--- src/rtl/iter_mul_unit.sv ---
// iter_mul_unit: iterative shift-add multiplier producing a 2W-bit product over
// W RUN cycles. Result, Done and Overflow are valid in the single DONE cycle and
// hold until the next operation completes.
// Optional build macro MUL_SIGNED_EN: two's-complement operands (sign-magnitude
// around the unsigned core). Without it the unit is unsigned only.
module iter_mul_unit #(
   parameter int W = 16
) (
   input  logic         Clock,
   input  logic         Reset,
   input  logic         Start,
   input  logic [W-1:0] A,
   input  logic [W-1:0] B,
   output logic         Busy,
   output logic         Done,
   output logic [W-1:0] ProductHi,
   output logic [W-1:0] ProductLo,
   output logic         Overflow
);

   // Step counter is wide enough to hold W itself, so it never wraps mid-operation.
   localparam int CW = $clog2(W) + 1;

   typedef enum logic [1:0] {
      S_IDLE = 2'd0,
      S_RUN  = 2'd1,
      S_DONE = 2'd2
   } state_t;

   state_t          state_q, state_d;
   logic [CW-1:0]   cnt_q, cnt_d;
   logic            busy_q, busy_d;
   logic            done_q, done_d;
   logic            ovf_q, ovf_d;
   logic [W-1:0]    hi_q, hi_d;
   logic [W-1:0]    lo_q, lo_d;

   // Datapath: multiplicand, and accumulator whose low half starts as the multiplier.
   logic [W-1:0]    mcand_q, mcand_d;
   logic [2*W-1:0]  acc_q, acc_d;

   logic [W-1:0]    a_cap, b_cap;
   logic [W:0]      sum;
   logic [2*W-1:0]  acc_step;
   logic [2*W-1:0]  prod;

`ifdef MUL_SIGNED_EN
   logic            neg_q, neg_d;

   // Magnitude computed in W+1 bits so -2^(W-1) maps to 2^(W-1) exactly; the
   // result always fits back into W unsigned bits.
   function automatic logic [W-1:0] magnitude(input logic signed [W-1:0] v);
      logic signed [W:0] ext;
      ext = {v[W-1], v};
      if (v[W-1]) ext = -ext;
      return ext[W-1:0];
   endfunction

   // Re-apply the recorded result sign to the unsigned 2W-bit magnitude.
   function automatic logic [2*W-1:0] apply_sign(input logic [2*W-1:0] mag,
                                                 input logic neg);
      return neg ? -mag : mag;
   endfunction
`endif

   // Operand conditioning at capture time.
   always_comb begin
`ifdef MUL_SIGNED_EN
      a_cap = magnitude(A);
      b_cap = magnitude(B);
`else
      a_cap = A;
      b_cap = B;
`endif
   end

   // One shift-add step: conditional add into the upper half with carry, then shift right.
   always_comb begin
      sum      = {1'b0, acc_q[2*W-1:W]} + (acc_q[0] ? {1'b0, mcand_q} : {(W+1){1'b0}});
      acc_step = {sum, acc_q[W-1:1]};
`ifdef MUL_SIGNED_EN
      prod     = apply_sign(acc_step, neg_q);
`else
      prod     = acc_step;
`endif
   end

   // Next-state and next-output logic for the IDLE/RUN/DONE sequencer.
   always_comb begin
      state_d = state_q;
      cnt_d   = cnt_q;
      busy_d  = 1'b0;
      done_d  = 1'b0;
      ovf_d   = ovf_q;
      hi_d    = hi_q;
      lo_d    = lo_q;
      mcand_d = mcand_q;
      acc_d   = acc_q;
`ifdef MUL_SIGNED_EN
      neg_d   = neg_q;
`endif
      unique case (state_q)
         S_IDLE, S_DONE: begin
            if (Start) begin
               mcand_d = a_cap;
               acc_d   = {{W{1'b0}}, b_cap};
`ifdef MUL_SIGNED_EN
               neg_d   = A[W-1] ^ B[W-1];
`endif
               cnt_d   = '0;
               busy_d  = 1'b1;
               state_d = S_RUN;
            end else begin
               state_d = S_IDLE;
            end
         end
         S_RUN: begin
            acc_d = acc_step;
            cnt_d = cnt_q + CW'(1);
            if (cnt_q == CW'(W - 1)) begin
               hi_d    = prod[2*W-1:W];
               lo_d    = prod[W-1:0];
`ifdef MUL_SIGNED_EN
               ovf_d   = (prod[2*W-1:W] != {W{prod[W-1]}});
`else
               ovf_d   = |prod[2*W-1:W];
`endif
               done_d  = 1'b1;
               state_d = S_DONE;
            end else begin
               busy_d  = 1'b1;
            end
         end
         default: state_d = S_IDLE;
      endcase
   end

   // Control state and visible outputs; reset clears them without waiting for a clock.
   always_ff @(posedge Clock or negedge Reset) begin
      if (!Reset) begin
         state_q <= S_IDLE;
         cnt_q   <= '0;
         busy_q  <= 1'b0;
         done_q  <= 1'b0;
         ovf_q   <= 1'b0;
         hi_q    <= '0;
         lo_q    <= '0;
      end else begin
         state_q <= state_d;
         cnt_q   <= cnt_d;
         busy_q  <= busy_d;
         done_q  <= done_d;
         ovf_q   <= ovf_d;
         hi_q    <= hi_d;
         lo_q    <= lo_d;
      end
   end

   // Datapath registers; always reloaded on Start, so they need no reset.
   always_ff @(posedge Clock) begin
      mcand_q <= mcand_d;
      acc_q   <= acc_d;
`ifdef MUL_SIGNED_EN
      neg_q   <= neg_d;
`endif
   end

   assign Busy      = busy_q;
   assign Done      = done_q;
   assign ProductHi = hi_q;
   assign ProductLo = lo_q;
   assign Overflow  = ovf_q;

endmodule
--- config.mk ---
export PLATFORM = ihp-sg13g2
export DESIGN_NAME = iter_mul_unit
export DESIGN_NICKNAME = d
export VERILOG_FILES = /design/src/rtl/iter_mul_unit.sv
export SDC_FILE = /design/constraint.sdc
export NUM_CORES = 1
export LEC_CHECK = 0
export BUFFER_PORTS_ARGS = -buffer_cell sg13g2_buf_2
export CORE_UTILIZATION = 44
export CTS_CLUSTER_SIZE = 8
export DETAILED_ROUTE_END_ITERATION = 7
export MAX_ROUTING_LAYER = Metal4
export PLACE_DENSITY = 0.67
export SYNTH_ARGS = -nofsm -noshare
export SYNTH_HDL_FRONTEND = slang
export SYNTH_SLANG_ARGS = --single-unit
--- constraint.sdc ---
create_clock -name Clock -period 1.85 [get_ports Clock]
set_input_delay 0.0925 -clock Clock [delete_from_list [all_inputs] [get_ports Clock]]
set_output_delay 0.0925 -clock Clock [all_outputs]
set_load 0.02 [all_outputs]
==> results of run 1 <==
## cells by family after synthesis
| group | count (synthesis) | share of synthesized area, % |
|---|---|---|
| XOR/XNOR | 28 | 4.70 |
| other | 1 | 0.0839 |
| buffers and inverters | 55 | 5.33 |
| AO/OA/AOI/OAI | 133 | 14.7 |
| flip-flops | 90 | 51.0 |
| AND/OR/NAND/NOR | 183 | 18.1 |
| multiplexers | 29 | 6.08 |
## state kept, by name, summed over array words and instances, names as in the netlist
signal,cells
ProductLo,16
Busy,1
acc_q,32
Done,1
state_q,2
Overflow,1
cnt_q,5
ProductHi,16
mcand_q,16
## metrics by stage
step	cells	cell area [um2]
after floorplan	566	8990
after global placement	710	10100
after detailed placement	710	10100
after CTS	763	11300
after global routing	767	11400
final	767	11400
## how the worst max path moves through the flow
| stage | from | to | slack, ps |
|---|---|---|---|
| 6_report | acc_q[16] | Overflow | -170 |
| 5_1_grt | acc_q[16] | Overflow | -310 |
| 4_1_cts | acc_q[17] | Overflow | -140 |
| 3_5_place_dp | acc_q[16] | Overflow | -180 |
| 3_3_place_gp | acc_q[16] | Overflow | -90 |
| 2_1_floorplan | acc_q[16] | Overflow | 6 |
## per-layer routing
layer / part of all wire [%] / global-route usage (%) / vias up
Metal1: - / - / 2292
Metal2: 54 / 21.0 / 1868
Metal3: 42 / 11.8 / 125
Metal4: 3.6 / 0.0295 / 0
Metal5: 0 / - / -
## Yosys cell counts, drive strengths merged (3+ instances only)
library cell	count	area share [%]
nor2	44	3.7
a221oi	8	1.3
nor2b	6	0.63
nand3	12	1.3
xor2	7	1.2
nand2	62	5.2
inv	20	1.3
a21oi	49	5.1
nor3	10	1.2
xnor2	21	3.5
or2	4	0.42
nor4	5	0.76
a22oi	6	0.75
and2	19	2.0
a21o	3	0.44
buf	35	4.0
and3	5	0.73
nand2b	6	0.63
o21ai	67	7.0
dfrbpq	90	51
mux2	29	6.1
or3	3	0.50
## power breakdown
part | total, mW | switching [mW] | internal [mW]
Clock | 1.90 | 0.597 | 1.30
Combinational | 3.17 | 1.75 | 1.42
Sequential | 4.32 | 0.439 | 3.88
Total | 9.39 | 2.79 | 6.60
## cell type report
type,instances,area (um2)
clock buffers,17,749
clock inverters,6,32.7
fillers,1005,7620
inverters,20,114
multi-input cells,373,3840
flip-flops and latches,90,4420
tie cells,48,348
repair buffers,213,1880
## timing repair
action | CTS | global route
pin swaps | 12 | 22
hold buffers | 17 | 0
gates resized for setup | 6 | 18
setup buffers | 13 | 10
endpoints found under the hold margin | 20 | 0
endpoints found under the setup margin | 4 | 23
## critical path, delay by kind of cell (launching register included)
| kind | cells | cell delay (ps) |
|---|---|---|
| XOR/XNOR | 2 | 200 |
| flip-flops | 1 | 200 |
| AO/OA/AOI/OAI | 3 | 470 |
| buffers and inverters | 2 | 200 |
| AND/OR/NAND/NOR | 6 | 830 |
==> impl_metrics.csv, run 1 <==
group,metric,value,unit
critical_path,cp.required,2040,ps
drt,routed_wl,17800,um
drt,vias,4285,
drt,avgViaCountPerCell,5.59,
timing,drv_fanout,1,
power,p_per_area,825,nW/um2
drt,wl_metal2,9710,um
layout,area_growth,31.6,%
critical_path,crit_type,"reg -> reg",
synthesis,avgSynthCellArea,16.7,um2
critical_path,cp-end-kind,"flop",
drt,drt-pass1-iter-count,4,
clock_tree,cts_buffer_depth,2,
drt,wl_per_cell,23.2,um
floorplan,die_h,175,um
critical_path,slowest_stage,"a221oi_1",
floorplan,fp.coreArea,19000,um2
place,portBuffers,69,
timing,final-hold-violation-count,0,
critical_path,rr_startpoint,"acc_q[16]",
layout,utilization,59.9,%
timing,fin_tns_setup,-298,ps
global_route,grt_start_max_net_pins,17,
critical_path,worstPathCellList,"nand3_1 -> a221oi_1 -> o21ai_1 -> buf_4 -> buf_1 -> xor2_1 -> nor2_1 -> xnor2_1 -> and4_2 -> nand4_1 -> nor4_2 -> nand3_1 -> a21o_1",
critical_path,worstReg2RegEnd,"Overflow",
timing,timing.hold.ws,23.1,ps
global_route,grt.total_usage,11.0,%
global_route,grt_overflow,0,
layout,nets,798,
synthesis,yosysSeqAreaShare,51.0,%
place,gp_congestion,0.647,
floorplan,dieArea,30700,um2
layout,drive_gt1_share,15.9,%
synthesis,syn_area,8650,um2
timing,slew_violations,0,
timing,finClkSkew,12.2,ps
critical_path,critPathLaunchType,"flop",
layout,antennaDiodeCount,0,
drt,drtIter0Drc,244,
hold_path,hold_start,"B[0]",
global_route,grt_pass1_vias,4435,
drt,drc,0,
critical_path,critPathMostFrequentCell,"nand3_1",
critical_path,slowest_delay,210,ps
floorplan,die_x,175,um
synthesis,ys_ff_latch,90,
timing,relSlewSlack,89.6,%
status,outcome,"finished, violations left",
global_route,antenna_found_initial,0,
run,max-cap-violations,0,
drt,final_antenna_net_count,0,
clock_tree,cts-root-buf,"buf_8",
status,violations,"fanout limit, setup timing",
floorplan,initial_core_util,45.5,%
global_route,grt_pass1_wl,28000,um
synthesis,yosys_warnings,1,
timing,worstMarginPinSlew,261,ps
hold_path,hp-class,"in -> reg",
power,ir_drop,0.0186,V
timing,layout_setup_ws,-167,ps
clock_tree,cts_tree,"built",
synthesis,ys.flop_type,"dfrbpq_1",
timing,fin_crit,2020,ps
floorplan,nWellTaps,0,
critical_path,reg2reg_slack,-170,ps
drt,wl_metal4,648,um
clock_tree,clk_pin_slew,30,ps
hold_path,min_path_cells,3,
clock_tree,cts_buffers,17,
synthesis,synth_cell_type_count,34,
power,p_leak,551,nW
clock_tree,htree_levels,4,
power,power,9.39,mW
critical_path,cp_max_fo,7,
floorplan,rows,36,
clock_tree,clock-sinks,90,
synthesis,synth_cells,519,
place,dp_slack,-179,ps
timing,max_freq,496,MHz
hold_path,holdPathEnd,"acc_q[0]",
clock_tree,clock_latency,300,ps
timing,min_period_over_period,109,%
critical_path,crit_arrival,2200,ps
timing,setup_viol,6,
timing,rsz0062_at_grt,"yes",
drt,wl_metal3,7460,um
layout,final_cell_mix,"buf_1 (117), dfrbpq_1 (84), buf_2 (75), o21ai_1 (67), nand2_1 (60)",
layout,layout_commonest_cell,"buf_1",
place,dp_hpwl,13800,um
critical_path,r2r_cells,13,
floorplan,io_pins,70,
(Power assumes the default switching activity.)
==> run 2, diff against run 1 <==
CORE_MARGIN = 20   (was default)
PLACE_DENSITY = default   (was 0.67)
PLACE_DENSITY_LB_ADDON = 0.3   (was default)
==> impl_metrics.csv, run 2 (synthesized netlist as in run 1, its figures left out) <==
group,metric,value,unit
power,power,9.29,mW
drt,drc,0,
layout,drive_gt1_share,15.4,%
critical_path,critPathLaunchType,"flop",
global_route,grt.total_usage,10.3,%
critical_path,worstReg2RegEnd,"Overflow",
floorplan,nWellTaps,0,
critical_path,cp_max_fo,7,
floorplan,initial_core_util,45.5,%
critical_path,worstPathCellList,"nand3_1 -> a221oi_1 -> o21ai_1 -> buf_4 -> o21ai_1 -> o21ai_1 -> a221oi_1 -> or3_2 -> nand4_1 -> nor4_2 -> nand3_1 -> a21o_1",
floorplan,io_pins,70,
clock_tree,cts_tree,"built",
critical_path,crit_buf_inv,1,
timing,fin_crit,2020,ps
timing,drv_fanout,1,
critical_path,critPathMostFrequentCell,"o21ai_1",
critical_path,r2r_cells,12,
clock_tree,cts-root-buf,"buf_8",
floorplan,fp.coreArea,19000,um2
global_route,grt_pass1_vias,4414,
place,portBuffers,69,
power,p_per_area,830,nW/um2
floorplan,dieArea,32500,um2
drt,routed_wl,17700,um
drt,drtIter0Drc,223,
hold_path,hp-class,"in -> reg",
layout,antennaDiodeCount,0,
drt,avgViaCountPerCell,5.69,
critical_path,rr_startpoint,"acc_q[17]",
floorplan,die_x,180,um
clock_tree,cts_buffers,17,
clock_tree,htree_levels,4,
critical_path,worst_path_dominant_cell_family,"compound AO/OA/AOI/OAI gates",
drt,drt-pass1-iter-count,4,
layout,final_cell_mix,"buf_1 (100), dfrbpq_1 (85), buf_2 (75), o21ai_1 (67), nand2_1 (60)",
critical_path,cp-end-kind,"flop",
place,gp_congestion,0.651,
status,violations,"fanout limit, setup timing",
clock_tree,cts_buffer_depth,2,
power,p_leak,555,nW
layout,fin_area,11200,um2
drt,final_antenna_net_count,0,
drt,vias,4254,
critical_path,slowest_stage,"nor4_2",
timing,timing.hold.ws,42.0,ps
drt,wl_per_cell,23.7,um
layout,nets,778,
timing,rsz0062_at_grt,"yes",
global_route,grt_start_max_net_pins,17,
layout,layout_commonest_cell,"buf_1",
place,place_area,10000,um2
critical_path,slowest_delay,210,ps
place,dp_hpwl,13800,um
timing,final-hold-violation-count,0,
global_route,antenna_found_initial,0,
power,ir_drop,0.00825,V
critical_path,crit_start,"acc_q[17]",
floorplan,rows,36,
layout,utilization,58.9,%
timing,relSlewSlack,87.6,%
place,dp_slack,-193,ps
critical_path,crit_arrival,2210,ps
run,max-cap-violations,0,
critical_path,crit_type,"reg -> reg",
timing,layout_setup_ws,-172,ps
layout,regMostFlops,"acc_q",
timing,slew_violations,0,
timing,worstMarginPinSlew,310,ps
layout,area_growth,29.3,%
floorplan,die_h,180,um
critical_path,timing.critical_path.to,"Overflow",
clock_tree,clock_latency,300,ps
clock_tree,clk_pin_slew,30,ps
timing,min_period_over_period,109,%
critical_path,crit_cells,12,
global_route,grt_pass1_wl,28300,um
timing,setup_viol,5,
clock_tree,clock-sinks,90,
timing,max_freq,495,MHz
timing,finClkSkew,5.58,ps
critical_path,reg2reg_slack,-170,ps
global_route,grt_overflow,0,
layout,largest_register_ffs,32,
status,outcome,"finished, violations left",
critical_path,cp.required,2040,ps
run 2: cell types whose count changed in the layout (fill, tap and decap cells not counted), sizes merged:
| cell | before | now |
|---|---|---|
| dlygate4sd3 | 17 | 16 |
| buf | 213 | 194 |
run 2: cell type report:
class                           count  area, um2
Clock inverter                      6       32.7
Multi-Input combinational cell    373       3820
Sequential cell                    90       4420
Timing Repair Buffer              193       1710
Tie cell                           48        348
Clock buffer                       17        749
Inverter                           20        114
Fill cell                        1034       7820
run 2: how the worst min path moves through the flow:
stage / start / endpoint / slack [ps] / cells after the start
after detailed placement: A[11] / mcand_q[11] / 260 / 3
after floorplan: Reset / Busy / 190 / 0
after global placement: A[11] / mcand_q[11] / 260 / 3
after CTS: B[6] / acc_q[6] / 20 / 4
final: B[7] / acc_q[7] / 40 / 4
after global routing: B[6] / acc_q[6] / 30 / 4
run 2: per-layer routing:
layer | vias up | global-route usage, % | wire length (um)
Metal5 | - | - | 0
Metal4 | 0 | 0.0686 | 462
Metal3 | 89 | 11.1 | 7360
Metal2 | 1915 | 19.6 | 9900
Metal1 | 2250 | - | -
run 2: worst register-to-register path: stages, from the launching register on:
cell and delay [ps]:
dfrbpq_2 190, nand3_1 100, a221oi_1 200, o21ai_1 110, buf_4 110, o21ai_1 200, o21ai_1 120, a221oi_1 150
or3_2 120, nand4_1 150, nor4_2 210, nand3_1 120, a21o_1 130
run 2: timing repair:
| action | CTS | global route |
|---|---|---|
| gates resized for setup | 9 | 8 |
| pin swaps | 13 | 13 |
| hold buffers | 16 | 0 |
| setup buffers | 6 | 3 |
| endpoints found under the setup margin | 5 | 12 |
| endpoints found under the hold margin | 16 | 0 |
run 2: through the flow:
step	instances	setup TNS, ps
floorplan	566	0
global placement	700	-173
detailed placement	700	-420
CTS	745	-167
global route	747	-1240
finish	747	-311
run 2: power breakdown:
| group | internal, mW | switching (mW) |
|---|---|---|
| Clock | 1.30 | 0.602 |
| Combinational | 1.35 | 1.69 |
| Sequential | 3.88 | 0.457 |
==> run 3, diff against run 2 <==
ABC_CLOCK_PERIOD_IN_PS = 1850   (was default)
CELL_PAD_IN_SITES_DETAIL_PLACEMENT = 1   (was default)
CELL_PAD_IN_SITES_GLOBAL_PLACEMENT = 2   (was default)
CORE_UTILIZATION = 35   (was 44)
==> impl_metrics.csv, run 3 (synthesized netlist as in run 1, its figures left out) <==
group,metric,value,unit
timing,setup_viol,8,
drt,drt-pass1-iter-count,4,
critical_path,cp_max_fo,5,
power,p_int,6.62,mW
power,clockPowerShare,20.2,%
global_route,grt.total_usage,9.90,%
critical_path,worstPathCellList,"nand3_1 -> a221oi_1 -> o21ai_1 -> buf_4 -> buf_2 -> o21ai_1 -> buf_1 -> buf_1 -> nand2_1 -> nand3_1 -> and2_1 -> nand4_1 -> nor4_2 -> nand3_1 -> a21o_1",
critical_path,cp.required,2030,ps
clock_tree,cts_buffer_depth,2,
place,dp_hpwl,15600,um
timing,min_period_over_period,112,%
layout,nets,802,
critical_path,worstReg2RegEnd,"Overflow",
floorplan,rows,40,
status,violations,"fanout limit, setup timing",
critical_path,cp-end-kind,"flop",
timing,max_freq,483,MHz
power,power,9.52,mW
floorplan,initial_core_util,36.4,%
floorplan,die_h,197,um
timing,worstMarginPinSlew,303,ps
floorplan,die_x,197,um
power,power.switching,2.90,mW
power,sequentialPowerShare,45.7,%
drt,routed_wl,20300,um
clock_tree,htree_levels,4,
timing,finClkSkew,6.28,ps
timing,relSlewSlack,87.9,%
hold_path,hold_start,"B[9]",
critical_path,slowest_stage,"dfrbpq_2",
critical_path,slowest_delay,200,ps
place,portBuffers,69,
floorplan,fp.coreArea,23700,um2
drt,drtIter0Drc,207,
floorplan,io_pins,70,
global_route,antenna_found_initial,0,
timing,layout_setup_ws,-222,ps
drt,wl_per_cell,26.4,um
place,gp_congestion,0.659,
timing,final-hold-violation-count,0,
layout,area_growth,32.0,%
layout,layout_commonest_cell,"buf_1",
power,swShare,30.5,%
global_route,grt_start_max_net_pins,17,
global_route,grt_pass1_vias,4766,
power,p_per_area,834,nW/um2
drt,drc,0,
global_route,grt_overflow,0,
clock_tree,clock_latency,300,ps
clock_tree,cts_buffers,17,
critical_path,r2r_cells,15,
layout,drive_gt1_share,17.3,%
hold_path,holdPathEnd,"acc_q[9]",
drt,avgViaCountPerCell,5.66,
layout,final_cell_mix,"buf_1 (111), buf_2 (88), dfrbpq_1 (84), o21ai_1 (67), nand2_1 (61)",
clock_tree,cts_tree,"built",
critical_path,rr_startpoint,"mcand_q[0]",
critical_path,reg2reg_slack,-220,ps
timing,slew_violations,0,
clock_tree,clk_pin_slew,30,ps
hold_path,min_path_cells,4,
critical_path,critPathMostFrequentCell,"nand3_1",
critical_path,critPathLaunchType,"flop",
drt,vias,4363,
floorplan,dieArea,38900,um2
run,max-cap-violations,0,
critical_path,crit_type,"reg -> reg",
timing,fin_crit,2070,ps
hold_path,hp-class,"in -> reg",
power,ir_drop,0.00741,V
critical_path,crit_arrival,2260,ps
layout,largest_register_ffs,32,
global_route,grt_pass1_wl,32200,um
critical_path,worst_path_dominant_cell_family,"simple AND/OR/NAND/NOR gates",
timing,fin_tns_setup,-792,ps
critical_path,crit_cells,15,
timing,rsz0062_at_grt,"yes",
timing,timing.hold.ws,46.2,ps
floorplan,nWellTaps,0,
layout,antennaDiodeCount,0,
power,pwr-share-comb,34.1,%
clock_tree,cts-root-buf,"buf_8",
drt,final_antenna_net_count,0,
status,outcome,"finished, violations left",
clock_tree,clock-sinks,90,
layout,regMostFlops,"acc_q",
power,p_leak,769,nW
critical_path,crit_buf_inv,4,
timing,drv_fanout,1,
run 3: changes by cell type in the layout (fill, tap and decap cells not counted), moves of 2 or more:
cell,previous run,this run
buf_2,75,88
buf_1,100,111
a21oi_1,47,44
a21oi_2,2,5
nor3_1,8,5
nor3_2,2,5
nor2_1,42,44
nor2_2,2,0
run 3: stage by stage:
step | util (%) | instance area [um2] | worst slack (ps) | std cells
after global placement | 42.6 | 10100 | -117 | 713
after CTS | 47.7 | 11300 | -232 | 766
after floorplan | - | 8990 | 6.09 | 566
final | 48.1 | 11400 | -222 | 771
after detailed placement | 42.6 | 10100 | -245 | 713
after global routing | 48.1 | 11400 | -416 | 771
run 3: worst max path at each step:
| stage | start | to |
|---|---|---|
| after floorplan | acc_q[16] | Overflow |
| after global placement | acc_q[0] | Overflow |
| after detailed placement | mcand_q[0] | Overflow |
| after CTS | acc_q[16] | Overflow |
| after global routing | mcand_q[0] | Overflow |
| final | mcand_q[0] | Overflow |
run 3: repair_timing:
item,in CTS,in global routing
hold buffers,16,0
endpoints found under the hold margin,16,0
gates resized for setup,17,14
setup buffers,15,11
setup endpoints to repair,13,17
pin swaps,14,19
run 3: layout make-up:
cell class / instances / area (um2)
Fill cell: 1649 / 12300
Multi-Input combinational cell: 373 / 3850
Clock inverter: 6 / 32.7
Sequential cell: 90 / 4420
Inverter: 20 / 114
Clock buffer: 17 / 749
Timing Repair Buffer: 217 / 1900
Tie cell: 48 / 348
run 3: metal layers:
metal,wire [um],vias up,track usage [%]
Metal5,0,-,-
Metal4,379,0,0
Metal3,8520,62,11.0
Metal2,11400,1997,18.4
Metal1,-,2304,-
run 3: power by group through the flow:
stage                     Combinational [mW]  Sequential, mW  Clock (mW)
after detailed placement                3.03            4.36           0
after global placement                  2.93            4.34           0
final                                   3.24            4.35        1.93
after CTS                               3.18            4.37        1.96
after global routing                    3.60            4.45        2.04
after floorplan                         1.77            4.37           0
run 3: worst reg2reg max path, stage by stage, from the launching register on:
cell,delay [ps]
dfrbpq_2,200
nand3_1,100
a221oi_1,180
o21ai_1,140
buf_4,120
buf_2,80
o21ai_1,150
buf_1,110
buf_1,80
nand2_1,80
nand3_1,60
and2_1,90
nand4_1,140
nor4_2,170
nand3_1,120
a21o_1,140
